$ cat config.mk
export PLATFORM = asap7
export DESIGN_NAME = uart_cmd_parser
export DESIGN_NICKNAME = d
export VERILOG_FILES = /design/src/rtl/uart_cmd_parser.sv
export SDC_FILE = /design/constraint.sdc
export NUM_CORES = 1
export LEC_CHECK = 0
export BUFFER_PORTS_ARGS = -buffer_cell BUFx2_ASAP7_75t_R
export CORE_MARGIN = 1.2
export CORE_UTILIZATION = 30
export CORNER = TC
export DETAILED_ROUTE_END_ITERATION = 12
export HOLD_SLACK_MARGIN = 5.0
export PLACE_DENSITY = 0.61
export SLEW_MARGIN = 20
export SYNTH_ARGS = -nofsm -noshare
export SYNTH_HDL_FRONTEND = slang
export SYNTH_SLANG_ARGS = --single-unit
export TNS_END_PERCENT = 10
$ cat constraint.sdc
# times in ps, capacitances in fF
create_clock -name clk210_p -period 320 [get_ports clk210_p]
set_clock_uncertainty 10 [all_clocks]
set_input_delay 64 -clock clk210_p [delete_from_list [all_inputs] [get_ports clk210_p]]
set_output_delay 64 -clock clk210_p [all_outputs]
set_load 0.5 [all_outputs]
$ cat src/rtl/uart_cmd_parser.sv
// uart_cmd_parser
// Assembles UART bytes into read/write command frames, drives the memory_map
// request/ack handshake, and returns a status byte (plus read data) to the
// UART transmitter. Single clock domain (clk210_p).
//
// Ports:
//   clk210_p, reset_p        clock, synchronous active-high reset
//   rx_data_p, rx_valid_p    received byte + one-cycle strobe
//   tx_data_p, tx_valid_p    byte to transmit, held until tx_ready_p
//   tx_ready_p               transmitter accepts the byte
//   memory_map_*             address/write data/requests out, read data,
//                            byte count, acks and error in
//   busy_p                   high whenever the parser is not idle
module uart_cmd_parser #(
  parameter logic [7:0]  CMD_WR       = 8'h57,
  parameter logic [7:0]  CMD_RD       = 8'h52,
  parameter int unsigned ACK_TIMEOUT  = 1024,
  parameter int unsigned BYTE_TIMEOUT = 2100000
) (
  input  logic        clk210_p,
  input  logic        reset_p,
  input  logic [7:0]  rx_data_p,
  input  logic        rx_valid_p,
  output logic [7:0]  tx_data_p,
  output logic        tx_valid_p,
  input  logic        tx_ready_p,
  output logic [15:0] memory_map_adrs_p,
  output logic [15:0] memory_map_wr_data_p,
  output logic        memory_map_wr_req_p,
  output logic        memory_map_rd_req_p,
  input  logic [79:0] memory_map_rd_data_p,
  input  logic [3:0]  memory_map_num_bytes_p,
  input  logic        memory_map_rd_ack_p,
  input  logic        memory_map_wr_ack_p,
  input  logic        memory_map_er_p,
  output logic        busy_p
);

  localparam int unsigned TMAX = (BYTE_TIMEOUT > ACK_TIMEOUT) ? BYTE_TIMEOUT : ACK_TIMEOUT;
  localparam int unsigned TW   = $clog2(TMAX + 1);
  localparam logic [TW-1:0] BYTE_LAST = TW'(BYTE_TIMEOUT - 1);
  localparam logic [TW-1:0] ACK_LAST  = TW'(ACK_TIMEOUT - 1);

  localparam logic [7:0] ST_OK  = 8'h4B;
  localparam logic [7:0] ST_ERR = 8'h45;
  localparam logic [7:0] ST_TMO = 8'h54;

  typedef enum logic [3:0] {
    IDLE, ADRS_HI, ADRS_LO, DATA_HI, DATA_LO, REQ, WAIT_ACK, SEND_STATUS, SEND_DATA
  } state_t;

  state_t        state, state_next;
  logic [TW-1:0] timer;
  logic          is_write;
  logic [7:0]    status, status_next;
  logic [79:0]   rd_sr;
  logic [3:0]    count;
  logic [15:0]   adrs, wr_data;
  logic          ack_match, latch_rd, byte_tmo;

  assign memory_map_adrs_p    = adrs;
  assign memory_map_wr_data_p = wr_data;
  assign busy_p               = (state != IDLE);

  always_comb begin
    state_next          = state;
    status_next         = status;
    latch_rd            = 1'b0;
    tx_valid_p          = 1'b0;
    tx_data_p           = '0;
    memory_map_wr_req_p = 1'b0;
    memory_map_rd_req_p = 1'b0;
    ack_match           = is_write ? memory_map_wr_ack_p : memory_map_rd_ack_p;
    byte_tmo            = (timer == BYTE_LAST);
    case (state)
      IDLE: begin
        if (rx_valid_p && (rx_data_p == CMD_WR || rx_data_p == CMD_RD)) state_next = ADRS_HI;
      end
      ADRS_HI: begin
        if (rx_valid_p)    state_next = ADRS_LO;
        else if (byte_tmo) state_next = IDLE;
      end
      ADRS_LO: begin
        if (rx_valid_p)    state_next = is_write ? DATA_HI : REQ;
        else if (byte_tmo) state_next = IDLE;
      end
      DATA_HI: begin
        if (rx_valid_p)    state_next = DATA_LO;
        else if (byte_tmo) state_next = IDLE;
      end
      DATA_LO: begin
        if (rx_valid_p)    state_next = REQ;
        else if (byte_tmo) state_next = IDLE;
      end
      // The request is already visible in REQ, so a same-cycle response from
      // memory_map is honoured there too rather than being lost.
      REQ, WAIT_ACK: begin
        memory_map_wr_req_p = is_write;
        memory_map_rd_req_p = !is_write;
        if (memory_map_er_p) begin
          status_next = ST_ERR;
          state_next  = SEND_STATUS;
        end else if (ack_match) begin
          status_next = ST_OK;
          state_next  = SEND_STATUS;
          latch_rd    = !is_write;
        end else if (state == WAIT_ACK && timer == ACK_LAST) begin
          status_next = ST_TMO;
          state_next  = SEND_STATUS;
        end else begin
          state_next  = WAIT_ACK;
        end
      end
      SEND_STATUS: begin
        tx_valid_p = 1'b1;
        tx_data_p  = status;
        if (tx_ready_p)
          state_next = (!is_write && status == ST_OK && count != 4'd0) ? SEND_DATA : IDLE;
      end
      SEND_DATA: begin
        tx_valid_p = 1'b1;
        tx_data_p  = rd_sr[79:72];
        if (tx_ready_p && count == 4'd1) state_next = IDLE;
      end
      default: state_next = IDLE;
    endcase
  end

  always_ff @(posedge clk210_p) begin
    if (reset_p) begin
      state    <= IDLE;
      timer    <= '0;
      is_write <= 1'b0;
      status   <= '0;
      rd_sr    <= '0;
      count    <= '0;
      adrs     <= '0;
      wr_data  <= '0;
    end else begin
      state  <= state_next;
      status <= status_next;
      // One timer serves both the inter-byte and the ack timeout; the last
      // frame byte clears it so REQ starts the ack wait from zero.
      case (state)
        ADRS_HI, ADRS_LO, DATA_HI, DATA_LO: timer <= rx_valid_p ? '0 : timer + TW'(1);
        REQ, WAIT_ACK:                      timer <= timer + TW'(1);
        default:                            timer <= '0;
      endcase
      if (state == IDLE && state_next == ADRS_HI) is_write <= (rx_data_p == CMD_WR);
      if (rx_valid_p && (state == ADRS_HI || state == ADRS_LO)) adrs <= {adrs[7:0], rx_data_p};
      if (rx_valid_p && (state == DATA_HI || state == DATA_LO)) wr_data <= {wr_data[7:0], rx_data_p};
      if (latch_rd) begin
        rd_sr <= memory_map_rd_data_p;
        count <= (memory_map_num_bytes_p > 4'd10) ? 4'd10 : memory_map_num_bytes_p;
      end else if (state == SEND_DATA && tx_ready_p) begin
        rd_sr <= {rd_sr[71:0], 8'h00};
        count <= count - 4'd1;
      end
    end
  end

endmodule

### Word level (Yosys, flattened, before mapping)

Cells that the tools add are included.
Widths: inputs -> output; s select.

* output and inout bits: 44
* input port bits: 99
* logic and storage cells: 80
* flip-flop bits (word level): 151

* mux-type cells: 32
* order comparisons: 1
* reductions and logical operators: 22
* add/sub/neg operators: 2
* eq/ne operators: 15

Operators with widths (number)
* $mux 80: 2
* $mux 4: 12
* $pmux 22 s2: 1
* $pmux 4 s8: 1
* $eq 8x7->1 const B: 3
* $mux 8: 3
* $add 22x1->22 const B: 1
* $eq 22x10->1 const B: 1
* $eq 22x22->1 const B: 1
* $mux 22: 1
* $eq 4x3->1 const B: 4
* $pmux 8 s2: 1
* $eq 4x1->1 const B: 3
* $mux 1: 10
* $logic_and 1x1->1: 9
* $eq 4x2->1 const B: 2
* $reduce_bool 4->1: 2
* $eq 4x4->1 const B: 1
* $gt 4x4->1 const B: 1
* $logic_not 4->1: 1
* $reduce_or 2->1: 2
* $reduce_or 4->1: 1
* $sub 4x1->4 const B: 1
* $logic_or 1x1->1: 3
* other kinds (5): 5

### Longest topological paths before layout

Gate-level depths: netlist of run 1.

* word-level depth: 8
* mapped depth: 8
* gate-level depth less buffers: 5

### Least setup slack after synthesis of run 1

Ideal clock, no wire load.

* kind: reg-to-reg
* start point: register timer[0]
* end point: register timer[21]
* data arrival time: 301.5 ps
* required time: 288.9 ps
* period minus slack after synthesis: 332.5 ps
* slack: -12.5 ps
* path buffers: 2
* cell stages (with the launch flop): 8
* library setup time: 21.1 ps
* cell sequence: DFFHQNx1 -> OR5x1 -> BUFx6f -> OR4x1 -> BUFx6f -> OR4x2 -> OR4x1 -> OAI21x1

* cells in the longest elaborated chain, start to end: 3

RTL lines
* start: declaration: RTL line 53 `logic [TW-1:0] timer;`
* start signal: assignment: RTL line 145 `ADRS_HI, ADRS_LO, DATA_HI, DATA_LO: timer <= rx_valid_p ? '0 : timer + TW'(1);`
* start signal: assignment: RTL line 146 `REQ, WAIT_ACK: timer <= timer + TW'(1);`
* $add 22x1->22 *: RTL line 145, 146
* $mux 22: RTL line 145
* $pmux 22 s2 *: RTL line 144 `case (state)`

Every way passes the cells marked *; elsewhere a longest branch is shown, timed or not.
A chain may end at the register's enable or synchronous reset.

### Worst setup path after layout of run 1

* start point: register state[0]
* end point: output tx_data_p[1]

* cells in the longest elaborated chain, start to end: 2
* elaborated cells between the ends (all ways): 3
* classes of those cells: 2 x eq/ne; 1 x mux

RTL lines
* start: declaration: RTL line 52 `state_t state, state_next;`
* start signal: assignment: RTL line 140 `state <= state_next;`
* $eq 4x4->1 or $eq 4x3->1 (tied branches): RTL line 75 `case (state)`
* $pmux 8 s2 *: RTL line 75
* end: declaration: RTL line 24 `output logic [7:0] tx_data_p,`

Marked as above.

==> flow_summary_export.csv, run 1 <==
group,metric,value,unit
cts,clock_sink_count,148,
drt,m3RoutedLength,1090,um
setup_path,cpLargestDelayFamily,"simple AND/OR/NAND/NOR gates",
setup_path,critical_path.startpoint_type,"register",
drt,drt-wirelength-per-cell,2.01,um
setup_path,path_max_fanout,8,
timing,maxSlewViolCount,0,
layout,nNetsFinal,1142,
cts,insertion_delay,86,ps
timing,tightestPinTransition,220,ps
drt,vias_per_cell,6.57,
setup_path,path_class,"reg2out",
setup_path,crit_path_top_delay_cell,"OR4x2_ASAP7_75t_R",
layout,area_growth_synth_to_finish,28.0,%
grt,grt_max_degree,85,
grt,grt_first_pass_wirelength,3680,um
grt,grt-ovfl-total,0,
power,cellLeakagePower,142,nW
layout,post_layout_nonfiller_instances,1192,
layout,insertedDiodeCount,0,
setup_path,cp-end-kind,"primary output",
setup_path,critical_path.max_stage_delay,64,ps
synth,synthesis_warning_total,1,
setup_path,critical_path_buf_inv_count,2,
cts,number_of_buffers_created_by_cts,17,
drt,m2_length,1020,um
synth,yosys.cell_types.count,32,
setup_path,worst-endpoint-arrival,286,ps
synth,yosys_register_bits,148,
place,dpl_cell_area,118,um2
place,place_ws,12.7,ps
timing,clock.fmax,2780,MHz
layout,stdcell_area,134,um2
outcome,violated_checks,"setup timing",
drt,num_vias,7830,
cts,clockBufferDepth,2,
timing,final.setup.worst_slack,-39.9,ps
die,core_region_area,342,um2
cts,tritoncts,"done",
cts,clk_root_buffer_cell,"BUFx4_ASAP7_75t_R",
setup_path,timing.critical_path.cells,"BUFx3 > OR4x2 > OAI22x1 > BUFx3",
min_path,timing.hold.worst.class,"in2reg",
timing,hold_viol,0,
place,post-place-cells,1072,
outcome,outcome,"finished with violations",
synth,syn_area,105,um2
grt,grt_usage,0.0644,
die,io-pin-count,143,
die,initial_core_util,0.306,
synth,synthesis.instances,817,
place,dp.final_hpwl,1630,um
place,routabilityCongestion,0.554,
flow_run,drv_cap,0,
setup_path,most_frequent_cell_on_the_critical_path,"BUFx3_ASAP7_75t_R",
die,die_width,21.1,um
die,die_h,21.1,um
timing,setup_viol,12,
drt,dr.pass1.iters,4,
timing,worst_slew_margin_rel,0.314,
timing,fin_crit,360,ps
die,floorplan_row_count,68,
synth,syn-num-nets,916,
power,peak_ir_drop_on_the_vdd_network,3.94,mV
timing,finalCritPeriodShare,1.12,
drt,post-route-drc-count,0,
synth,seq_area_frac_synth,0.412,
setup_path,cp_data_required_time,246,ps
die,dieArea,444,um2
layout,drive_above_1_share,0.438,
drt,drt-total-wl,2400,um
synth,syn_avg_cell_area,0.128,um2
drt,dr.first_iter.drc_count,133,
drt,antenna_violating_nets_post_route,0,
drt,dr_wl_m4,208,um
grt,first_global_vias,7350,
cts,clock_tree.htree_level_count,4,
power,pwr_density,8980,nW/um2
timing,grt_setup_unrepaired,"yes",
cts,worst_setup_hold_path_clk_slew,19,ps
place,portBuffers,142,
## worst paths after layout
path,start,slack (ps),to,cells past startpoint
setup / recovery,state[0],-40,tx_data_p[1],4
hold / removal,memory_map_rd_data_p[65],8,rd_sr[65],4
setup reg to reg,state[1],1,rd_sr[48],9
hold reg to reg,status[6],54,status[6],1
## worst min-delay path, delay by kind of cell
family                 cells  cell delay (ps)
AOI/OAI and AO/OA          2               29
buffers and inverters      1               16
and+or+nand+nor            1                8
## report_power, final
part	total (W)	internal, W	switching [W]
combinational	0.0000654	0.0000339	0.0000314
clock	0.000589	0.000314	0.000275
sequential	0.000548	0.000548	0.000000251
total	0.00120	0.000896	0.000307
## layer usage
| layer | GRT usage | vias up | share of wire |
|---|---|---|---|
| M1 | - | 3208 | - |
| M2 | 0.154 | 4204 | 0.43 |
| M3 | 0.118 | 334 | 0.46 |
| M4 | 0.0244 | 84 | 0.087 |
| M5 | 0.0183 | 0 | 0.030 |
| M6 | 0 | 0 | 0 |
| M7 | 0 | - | 0 |
## synth_stat cells
| master | number | area, um2 |
|---|---|---|
| DFFHQNx1_ASAP7_75t_R | 148 | 43.2 |
| INVx1_ASAP7_75t_R | 125 | 5.47 |
| NOR2x1_ASAP7_75t_R | 83 | 7.26 |
| OA21x2_ASAP7_75t_R | 83 | 8.47 |
| AOI22x1_ASAP7_75t_R | 72 | 10.5 |
| BUFx2_ASAP7_75t_R | 53 | 3.86 |
| NAND2x1_ASAP7_75t_R | 44 | 3.85 |
| OA211x2_ASAP7_75t_R | 36 | 4.20 |
| AO21x1_ASAP7_75t_R | 24 | 2.10 |
| OR3x1_ASAP7_75t_R | 24 | 2.10 |
| AND3x1_ASAP7_75t_R | 22 | 1.92 |
| AND2x2_ASAP7_75t_R | 14 | 1.22 |
| AOI21x1_ASAP7_75t_R | 13 | 1.52 |
| OR4x1_ASAP7_75t_R | 12 | 1.22 |
| AND4x1_ASAP7_75t_R | 10 | 1.02 |
| OAI21x1_ASAP7_75t_R | 7 | 0.816 |
| XOR2x2_ASAP7_75t_R | 7 | 1.12 |
| BUFx3_ASAP7_75t_R | 6 | 0.525 |
| OAI22x1_ASAP7_75t_R | 6 | 0.875 |
| OR2x2_ASAP7_75t_R | 6 | 0.525 |
| AND5x1_ASAP7_75t_R | 5 | 0.583 |
| OR2x4_ASAP7_75t_R | 3 | 0.350 |
| BUFx6f_ASAP7_75t_R | 2 | 0.292 |
| NOR3x1_ASAP7_75t_R | 2 | 0.321 |
| OR4x2_ASAP7_75t_R | 2 | 0.233 |
| XNOR2x2_ASAP7_75t_R | 2 | 0.321 |
| AND3x2_ASAP7_75t_R | 1 | 0.102 |
| AO221x1_ASAP7_75t_R | 1 | 0.146 |
| AO22x1_ASAP7_75t_R | 1 | 0.131 |
| AOI211x1_ASAP7_75t_R | 1 | 0.175 |
| NAND3x1_ASAP7_75t_R | 1 | 0.160 |
| OR5x1_ASAP7_75t_R | 1 | 0.117 |
## through the flow
stage / setup TNS (ps) / total power (W) / util / hold slack [ps]
4_1_cts: -397 / 0.00121 / 0.385 / 5.08
3_3_place_gp: 0 / 0.000618 / 0.346 / 54.4
6_report: -374 / 0.00120 / 0.392 / 8.05
2_1_floorplan: -29.9 / 0.000588 / - / 47.3
5_1_grt: -570 / 0.00123 / 0.392 / 5.03
3_5_place_dp: 0 / 0.000618 / 0.346 / 54.5
## cell usage in the layout, fill, tap and decap left out, drive strengths merged, types with 13 or more instances in the layout
cell    netlist  layout
AOI21        13      13
AND3         23      23
AO21         24      24
OA21         83      83
OR4          14      14
NOR2         83      83
DFFHQN      148     148
NAND2        44      44
INV         125     132
BUF          61     286
AND2         14      14
AOI22        72      72
OA211        36      36
OR3          24      25
## registers in the layout, indices dropped and copies added, names as in the netlist
name / cells
status: 5
is_write: 1
rd_sr: 80
count: 4
memory_map_adrs_p: 16
memory_map_wr_data_p: 16
state: 4
timer: 22
## cell type report
type                       instances  area (um2)
multi-input combinational        484        52.0
fill                            1689         208
timing repair buffer             267        22.2
tap                              136        3.97
clock buffer                      19        4.24
clock inverter                    13        2.92
inverter                         125        5.48
sequential                       148        43.2
## cells by family after synthesis
logic type,synth area share
AO/OA/AOI/OAI,0.276
AND/OR/NAND/NOR,0.201
buffers and inverters,0.0969
flip-flops,0.412
XOR/XNOR,0.0138
## repair_timing
item | CTS | global route
endpoints found under the hold margin | 79 | 6
setup buffers | 5 | 3
setup endpoints to repair | 12 | 96
resized for setup | 21 | 22
pin swaps | 11 | 5
cloned | 1 | 1
hold buffers | 72 | 6
No activity file was read; power rests on OpenSTA's default activity.
==> run 2, diff against run 1 <==
--- a/config.mk
+++ b/config.mk
@@ -6,9 +6,10 @@
 export NUM_CORES = 1
 export LEC_CHECK = 0
 export BUFFER_PORTS_ARGS = -buffer_cell BUFx2_ASAP7_75t_R
-export CORE_MARGIN = 1.2
+export CORE_MARGIN = 2
 export CORE_UTILIZATION = 30
 export CORNER = TC
+export CTS_BUF_LIST = BUFx4_ASAP7_75t_R BUFx8_ASAP7_75t_R
 export DETAILED_ROUTE_END_ITERATION = 12
 export HOLD_SLACK_MARGIN = 5.0
 export PLACE_DENSITY = 0.61
==> run 2 against run 1 <==
  * The run still ends with setup timing unresolved
  * Power shrank 12%
  * Clock-buffer cell count is the same
  * First-iteration DRC count grew 65%
  * Critical endpoint unchanged
  * Via count shrank 2.3%
  * Largest power group is now registers
  * Non-clock buffer count shrank 41
  * Cell count shrank 3.5%
  * Worst setup slack lost 0.35 ps
  * Final area shrank 4.5%
  * Register-to-register slack lost 11 ps
==> flow_summary_export.csv, run 2 (synthesis gave the netlist of run 1 again) <==
group,metric,value,unit
outcome,outcome,"finished with violations",
outcome,violated_checks,"setup timing",
die,die_h,22.7,um
power,net_switching,0.000264,W
power,pwr_density,8260,nW/um2
layout,layout_commonest_cell,"BUFx2_ASAP7_75t_R",
timing,final.setup.worst_slack,-40.2,ps
setup_path,cp_data_required_time,246,ps
grt,grt_first_pass_wirelength,3730,um
timing,fin_setup_tns,-653,ps
setup_path,ff2ff_path_depth,6,
cts,worst_setup_hold_path_clk_slew,20,ps
die,dieArea,514,um2
timing,worst_slew_margin_rel,0.263,
timing,maxSlewViolCount,0,
power,cellLeakagePower,133,nW
setup_path,path_class,"reg2out",
power,peak_ir_drop_on_the_vdd_network,3.06,mV
layout,reg_top3,"rd_sr (80), timer (22)",
die,floorplan_row_count,68,
layout,multi_input_gate_area,51.4,um2
layout,insertedDiodeCount,0,
drt,drt-total-wl,2450,um
min_path,timing.hold.worst_endpoint,"rd_sr[15]",
setup_path,critical_path.startpoint_type,"register",
layout,drive_above_1_share,0.407,
die,core_region_area,341,um2
drt,antenna_violating_nets_post_route,0,
grt,grt_usage,0.0571,
cts,clockBufferDepth,2,
cts,number_of_buffers_created_by_cts,17,
die,io-pin-count,143,
place,dp.final_hpwl,1720,um
layout,largest-register,"rd_sr",
setup_path,r2r-start,"state[1]",
layout,nNetsFinal,1100,
layout,post_layout_nonfiller_instances,1150,
timing,finalCritPeriodShare,1.13,
drt,dr.pass1.iters,3,
timing,clock.fmax,2780,MHz
drt,vias_per_cell,6.65,
place,post-place-cells,1068,
grt,grt-ovfl-total,0,
timing,tightestPinTransition,236,ps
die,initial_core_util,0.307,
setup_path,worst-endpoint-arrival,286,ps
min_path,timing.hold.worst.class,"in2reg",
grt,grt_max_degree,50,
setup_path,path_max_fanout,10,
drt,num_vias,7648,
min_path,min_from,"memory_map_rd_data_p[15]",
setup_path,timing.reg2reg.setup_slack,-10,ps
power,clock_network_power_share,0.426,
power,total_power,0.00106,W
flow_run,drv_cap,0,
setup_path,crit_path_launch,"state[2]",
drt,post-route-drc-count,0,
cts,tritoncts,"done",
layout,area_growth_synth_to_finish,22.2,%
cts,insertion_delay,82,ps
layout,finalCoreUtilization,0.375,
place,portBuffers,142,
place,routabilityCongestion,0.557,
cts,clock_sink_count,148,
die,die_width,22.7,um
layout,layout.filler_cells,1647,
power,cellInternalPower,0.000792,W
layout,largest_register_ff_count,80,
min_path,hold_depth,4,
layout,layout_common_cells,"BUFx2_ASAP7_75t_R, DFFHQNx1_ASAP7_75t_R, INVx1_ASAP7_75t_R",
timing,hold_viol,0,
power,combPwrFrac,0.055,
cts,clk_root_buffer_cell,"BUFx4_ASAP7_75t_R",
setup_path,crit-reg2reg-capture,"rd_sr[41]",
cts,clock_tree.htree_level_count,4,
timing,setup_viol,55,
timing,fin_crit,360,ps
power,switching_share,0.250,
grt,first_global_vias,7141,
drt,dr.first_iter.drc_count,220,
setup_path,cp-end-kind,"primary output",
power,p_seq_frac,0.518,
drt,drt-wirelength-per-cell,2.13,um
layout,final-seq-area,43.2,um2
timing,grt_setup_unrepaired,"yes",
-- run 2: changes by cell type in the layout (fill, tap and decap cells not counted), sizes merged --
cell     previous run  this run
INV               132       135
OR3                25        24
BUF               286       245
CKINVDC             6         3
-- run 2: area by class of cell --
cell class              count  area share
clock buffers              19      0.0254
clock inverters            13      0.0142
inverters                 125      0.0427
multi-input cells         483       0.402
flip-flops and latches    148       0.337
well taps                 136      0.0310
repair buffers            226       0.147
-- run 2: worst max-delay path by stage --
| stage | endpoint | depth (start not counted) |
|---|---|---|
| after floorplan | timer[21] | 7 |
| after global placement | count[0] | 6 |
| after detailed placement | count[0] | 6 |
| after CTS | tx_data_p[0] | 6 |
| after global routing | tx_data_p[1] | 6 |
| final | tx_data_p[1] | 6 |
-- run 2: timing repair --
action / CTS / global route
setup endpoints to repair: 12 / 84
hold endpoints to repair: 21 / 32
pin swaps: 1 / 1
setup buffers: 4 / 1
hold buffers: 15 / 30
resized for setup: 18 / 2
-- run 2: through the flow --
| step | setup slack [ps] | hold WS, ps | area [um2] |
|---|---|---|---|
| 3_3_place_gp | 10.5 | 52.9 | 119 |
| 4_1_cts | -43.5 | 5.44 | 126 |
| 3_5_place_dp | 11.5 | 53.0 | 119 |
| 6_report | -40.2 | 10.7 | 128 |
| 2_1_floorplan | -12.5 | 47.3 | 105 |
| 5_1_grt | -57.4 | 5.01 | 128 |
-- run 2: power groups by stage --
stage / registers [W] / logic, W / clock network [W]
4_1_cts: 0.000548 / 0.0000528 / 0.000459
3_5_place_dp: 0.000569 / 0.0000491 / 0
2_1_floorplan: 0.000569 / 0.0000197 / 0
3_3_place_gp: 0.000569 / 0.0000491 / 0
5_1_grt: 0.000546 / 0.0000616 / 0.000477
6_report: 0.000547 / 0.0000585 / 0.000450
-- run 2: critical path, stage by stage, from the launching register on --
cell	delay [ps]
DFFHQNx1_ASAP7_75t_R	63
INVx1_ASAP7_75t_R	15
BUFx3_ASAP7_75t_R	26
OR3x1_ASAP7_75t_R	33
BUFx6f_ASAP7_75t_R	25
OAI22x1_ASAP7_75t_R	18
BUFx3_ASAP7_75t_R	21
-- run 2: routing by layer --
metal,up-vias,wire length (um),GRT usage
M7,-,0,0
M4,83,247,0.0306
M3,349,1040,0.0983
M1,3122,-,-
M2,4094,1050,0.134
M5,0,102,0.0188
M6,0,0,0
==> run 3, diff against run 2 <==
--- a/config.mk
+++ b/config.mk
@@ -12,7 +12,7 @@
 export CTS_BUF_LIST = BUFx4_ASAP7_75t_R BUFx8_ASAP7_75t_R
 export DETAILED_ROUTE_END_ITERATION = 12
 export HOLD_SLACK_MARGIN = 5.0
-export PLACE_DENSITY = 0.61
+export PLACE_DENSITY = 0.54
 export SLEW_MARGIN = 20
 export SYNTH_ARGS = -nofsm -noshare
 export SYNTH_HDL_FRONTEND = slang
==> run 3 against run 2 <==
  * The flow still finishes with violations (setup timing)
  * Cell count up 2.9%
  * Critical endpoint is now memory_map_wr_req_p
  * Largest power group unchanged
  * Hold slack worse by 1.1 ps
  * Power rose by 1.7%
  * Sequential share of layout area shrank 0.99 points
  * Maximum frequency is 0.59% lower
  * Via count rose by 2.4%
==> flow_summary_export.csv, run 3 (synthesis gave the netlist of run 1 again) <==
group,metric,value,unit
die,io-pin-count,143,
timing,hold_viol,0,
layout,layout_commonest_cell,"BUFx2_ASAP7_75t_R",
setup_path,crit_path_launch,"state[1]",
timing,fin_crit,362,ps
drt,drt-wirelength-per-cell,2.15,um
outcome,violated_checks,"setup timing",
cts,insertion_delay,84,ps
layout,reg_top3,"rd_sr (80), timer (22)",
timing,final.setup.worst_slack,-42.4,ps
power,peak_ir_drop_on_the_vdd_network,3.59,mV
power,total_power,0.00107,W
timing,finalCritPeriodShare,1.13,
layout,layout.filler_cells,1671,
min_path,timing.hold.worst.class,"in2reg",
place,place_ws,10.9,ps
setup_path,path_class,"reg2out",
timing,finalHoldWorstSlack,9.57,ps
grt,grt-ovfl-total,0,
die,floorplan_row_count,68,
timing,maxSlewViolCount,0,
drt,dr.pass1.iters,4,
layout,stdcell_area,132,um2
drt,num_vias,7832,
drt,post-route-drc-count,0,
layout,largest_register_ff_count,80,
power,cellLeakagePower,138,nW
grt,grt_max_degree,54,
cts,number_of_buffers_created_by_cts,17,
grt,grt_first_pass_wirelength,3880,um
layout,drive_above_1_share,0.428,
cts,worst_setup_hold_path_clk_slew,20,ps
drt,drt-total-wl,2550,um
drt,antenna_violating_nets_post_route,0,
grt,grt_usage,0.0595,
setup_path,cp_data_required_time,246,ps
die,die_width,22.7,um
place,portBuffers,142,
die,dieArea,514,um2
cts,clock_sink_count,148,
die,core_region_area,341,um2
place,routabilityCongestion,0.567,
layout,final-seq-area,43.2,um2
flow_run,drv_cap,0,
setup_path,r2r-start,"state[1]",
die,initial_core_util,0.307,
layout,layout_common_cells,"BUFx2_ASAP7_75t_R, DFFHQNx1_ASAP7_75t_R, INVx1_ASAP7_75t_R",
drt,vias_per_cell,6.62,
timing,tightestPinTransition,227,ps
cts,clockBufferDepth,2,
timing,setup_viol,64,
outcome,outcome,"finished with violations",
layout,area_growth_synth_to_finish,25.9,%
setup_path,critical_path.startpoint_type,"register",
drt,dr.first_iter.drc_count,190,
setup_path,path_max_fanout,3,
place,dp.final_hpwl,1790,um
timing,clock.fmax,2760,MHz
layout,post_layout_nonfiller_instances,1183,
layout,multi_input_gate_area,51.7,um2
layout,insertedDiodeCount,0,
timing,grt_setup_unrepaired,"yes",
power,pwr_density,8150,nW/um2
setup_path,timing.reg2reg.setup_slack,-26,ps
min_path,min_from,"memory_map_rd_data_p[20]",
cts,clk_root_buffer_cell,"BUFx4_ASAP7_75t_R",
timing,worst_slew_margin_rel,0.290,
layout,nNetsFinal,1133,
cts,clock_tree.htree_level_count,4,
cts,tritoncts,"done",
place,dpl_cell_area,119,um2
die,die_h,22.7,um
grt,first_global_vias,7332,
setup_path,worst-endpoint-arrival,288,ps
layout,largest-register,"rd_sr",
setup_path,cp-end-kind,"primary output",
place,post-place-cells,1070,
## run 3: final timing paths
path | cells after the start | to
max | 6 | memory_map_wr_req_p
min | 4 | rd_sr[20]
max reg2reg | 7 | rd_sr[63]
min reg2reg | 1 | status[6]
## run 3: what timing repair did
item | CTS | global route
resized for setup | 27 | 2
endpoints found under the setup margin | 12 | 82
setup buffers | 9 | 0
cloned | 1 | 0
endpoints found under the hold margin | 55 | 24
pin swaps | 4 | 0
hold buffers | 47 | 24
## run 3: area by class of cell
class	count	area share
clock buffers	19	0.0241
multi-input cells	483	0.392
flip-flops and latches	148	0.328
well taps	136	0.0301
clock inverters	13	0.0201
inverters	125	0.0415
repair buffers	259	0.165
## run 3: per-layer routing
| layer | GRT usage | vias up | routed length [um] |
|---|---|---|---|
| M6 | 0 | 0 | 0 |
| M5 | 0.0183 | 0 | 94 |
| M7 | 0 | - | 0 |
| M4 | 0.0317 | 83 | 252 |
| M3 | 0.108 | 346 | 1130 |
| M1 | - | 3188 | - |
| M2 | 0.134 | 4215 | 1070 |
## run 3: worst max-delay path, cell delays in order (launching register included)
cell and delay, ps:
DFFHQNx1_ASAP7_75t_R 64, BUFx3_ASAP7_75t_R 26, XOR2x2_ASAP7_75t_R 35, BUFx6f_ASAP7_75t_R 18
AND3x4_ASAP7_75t_R 29, AND2x4_ASAP7_75t_R 20, BUFx6f_ASAP7_75t_R 15
## run 3: where the power goes
part	total [W]	leakage [nW]	switching, W	internal, W
Clock	0.000462	6.04	0.000246	0.000216
Combinational	0.0000650	99.9	0.0000317	0.0000332
Sequential	0.000547	32.3	0.000000258	0.000547
## run 3: per-stage QoR
step | util | setup TNS [ps]
after floorplan | - | -29.9
after global placement | 0.348 | 0
after detailed placement | 0.348 | 0
after CTS | 0.381 | -514
after global routing | 0.386 | -1489
final | 0.386 | -1226
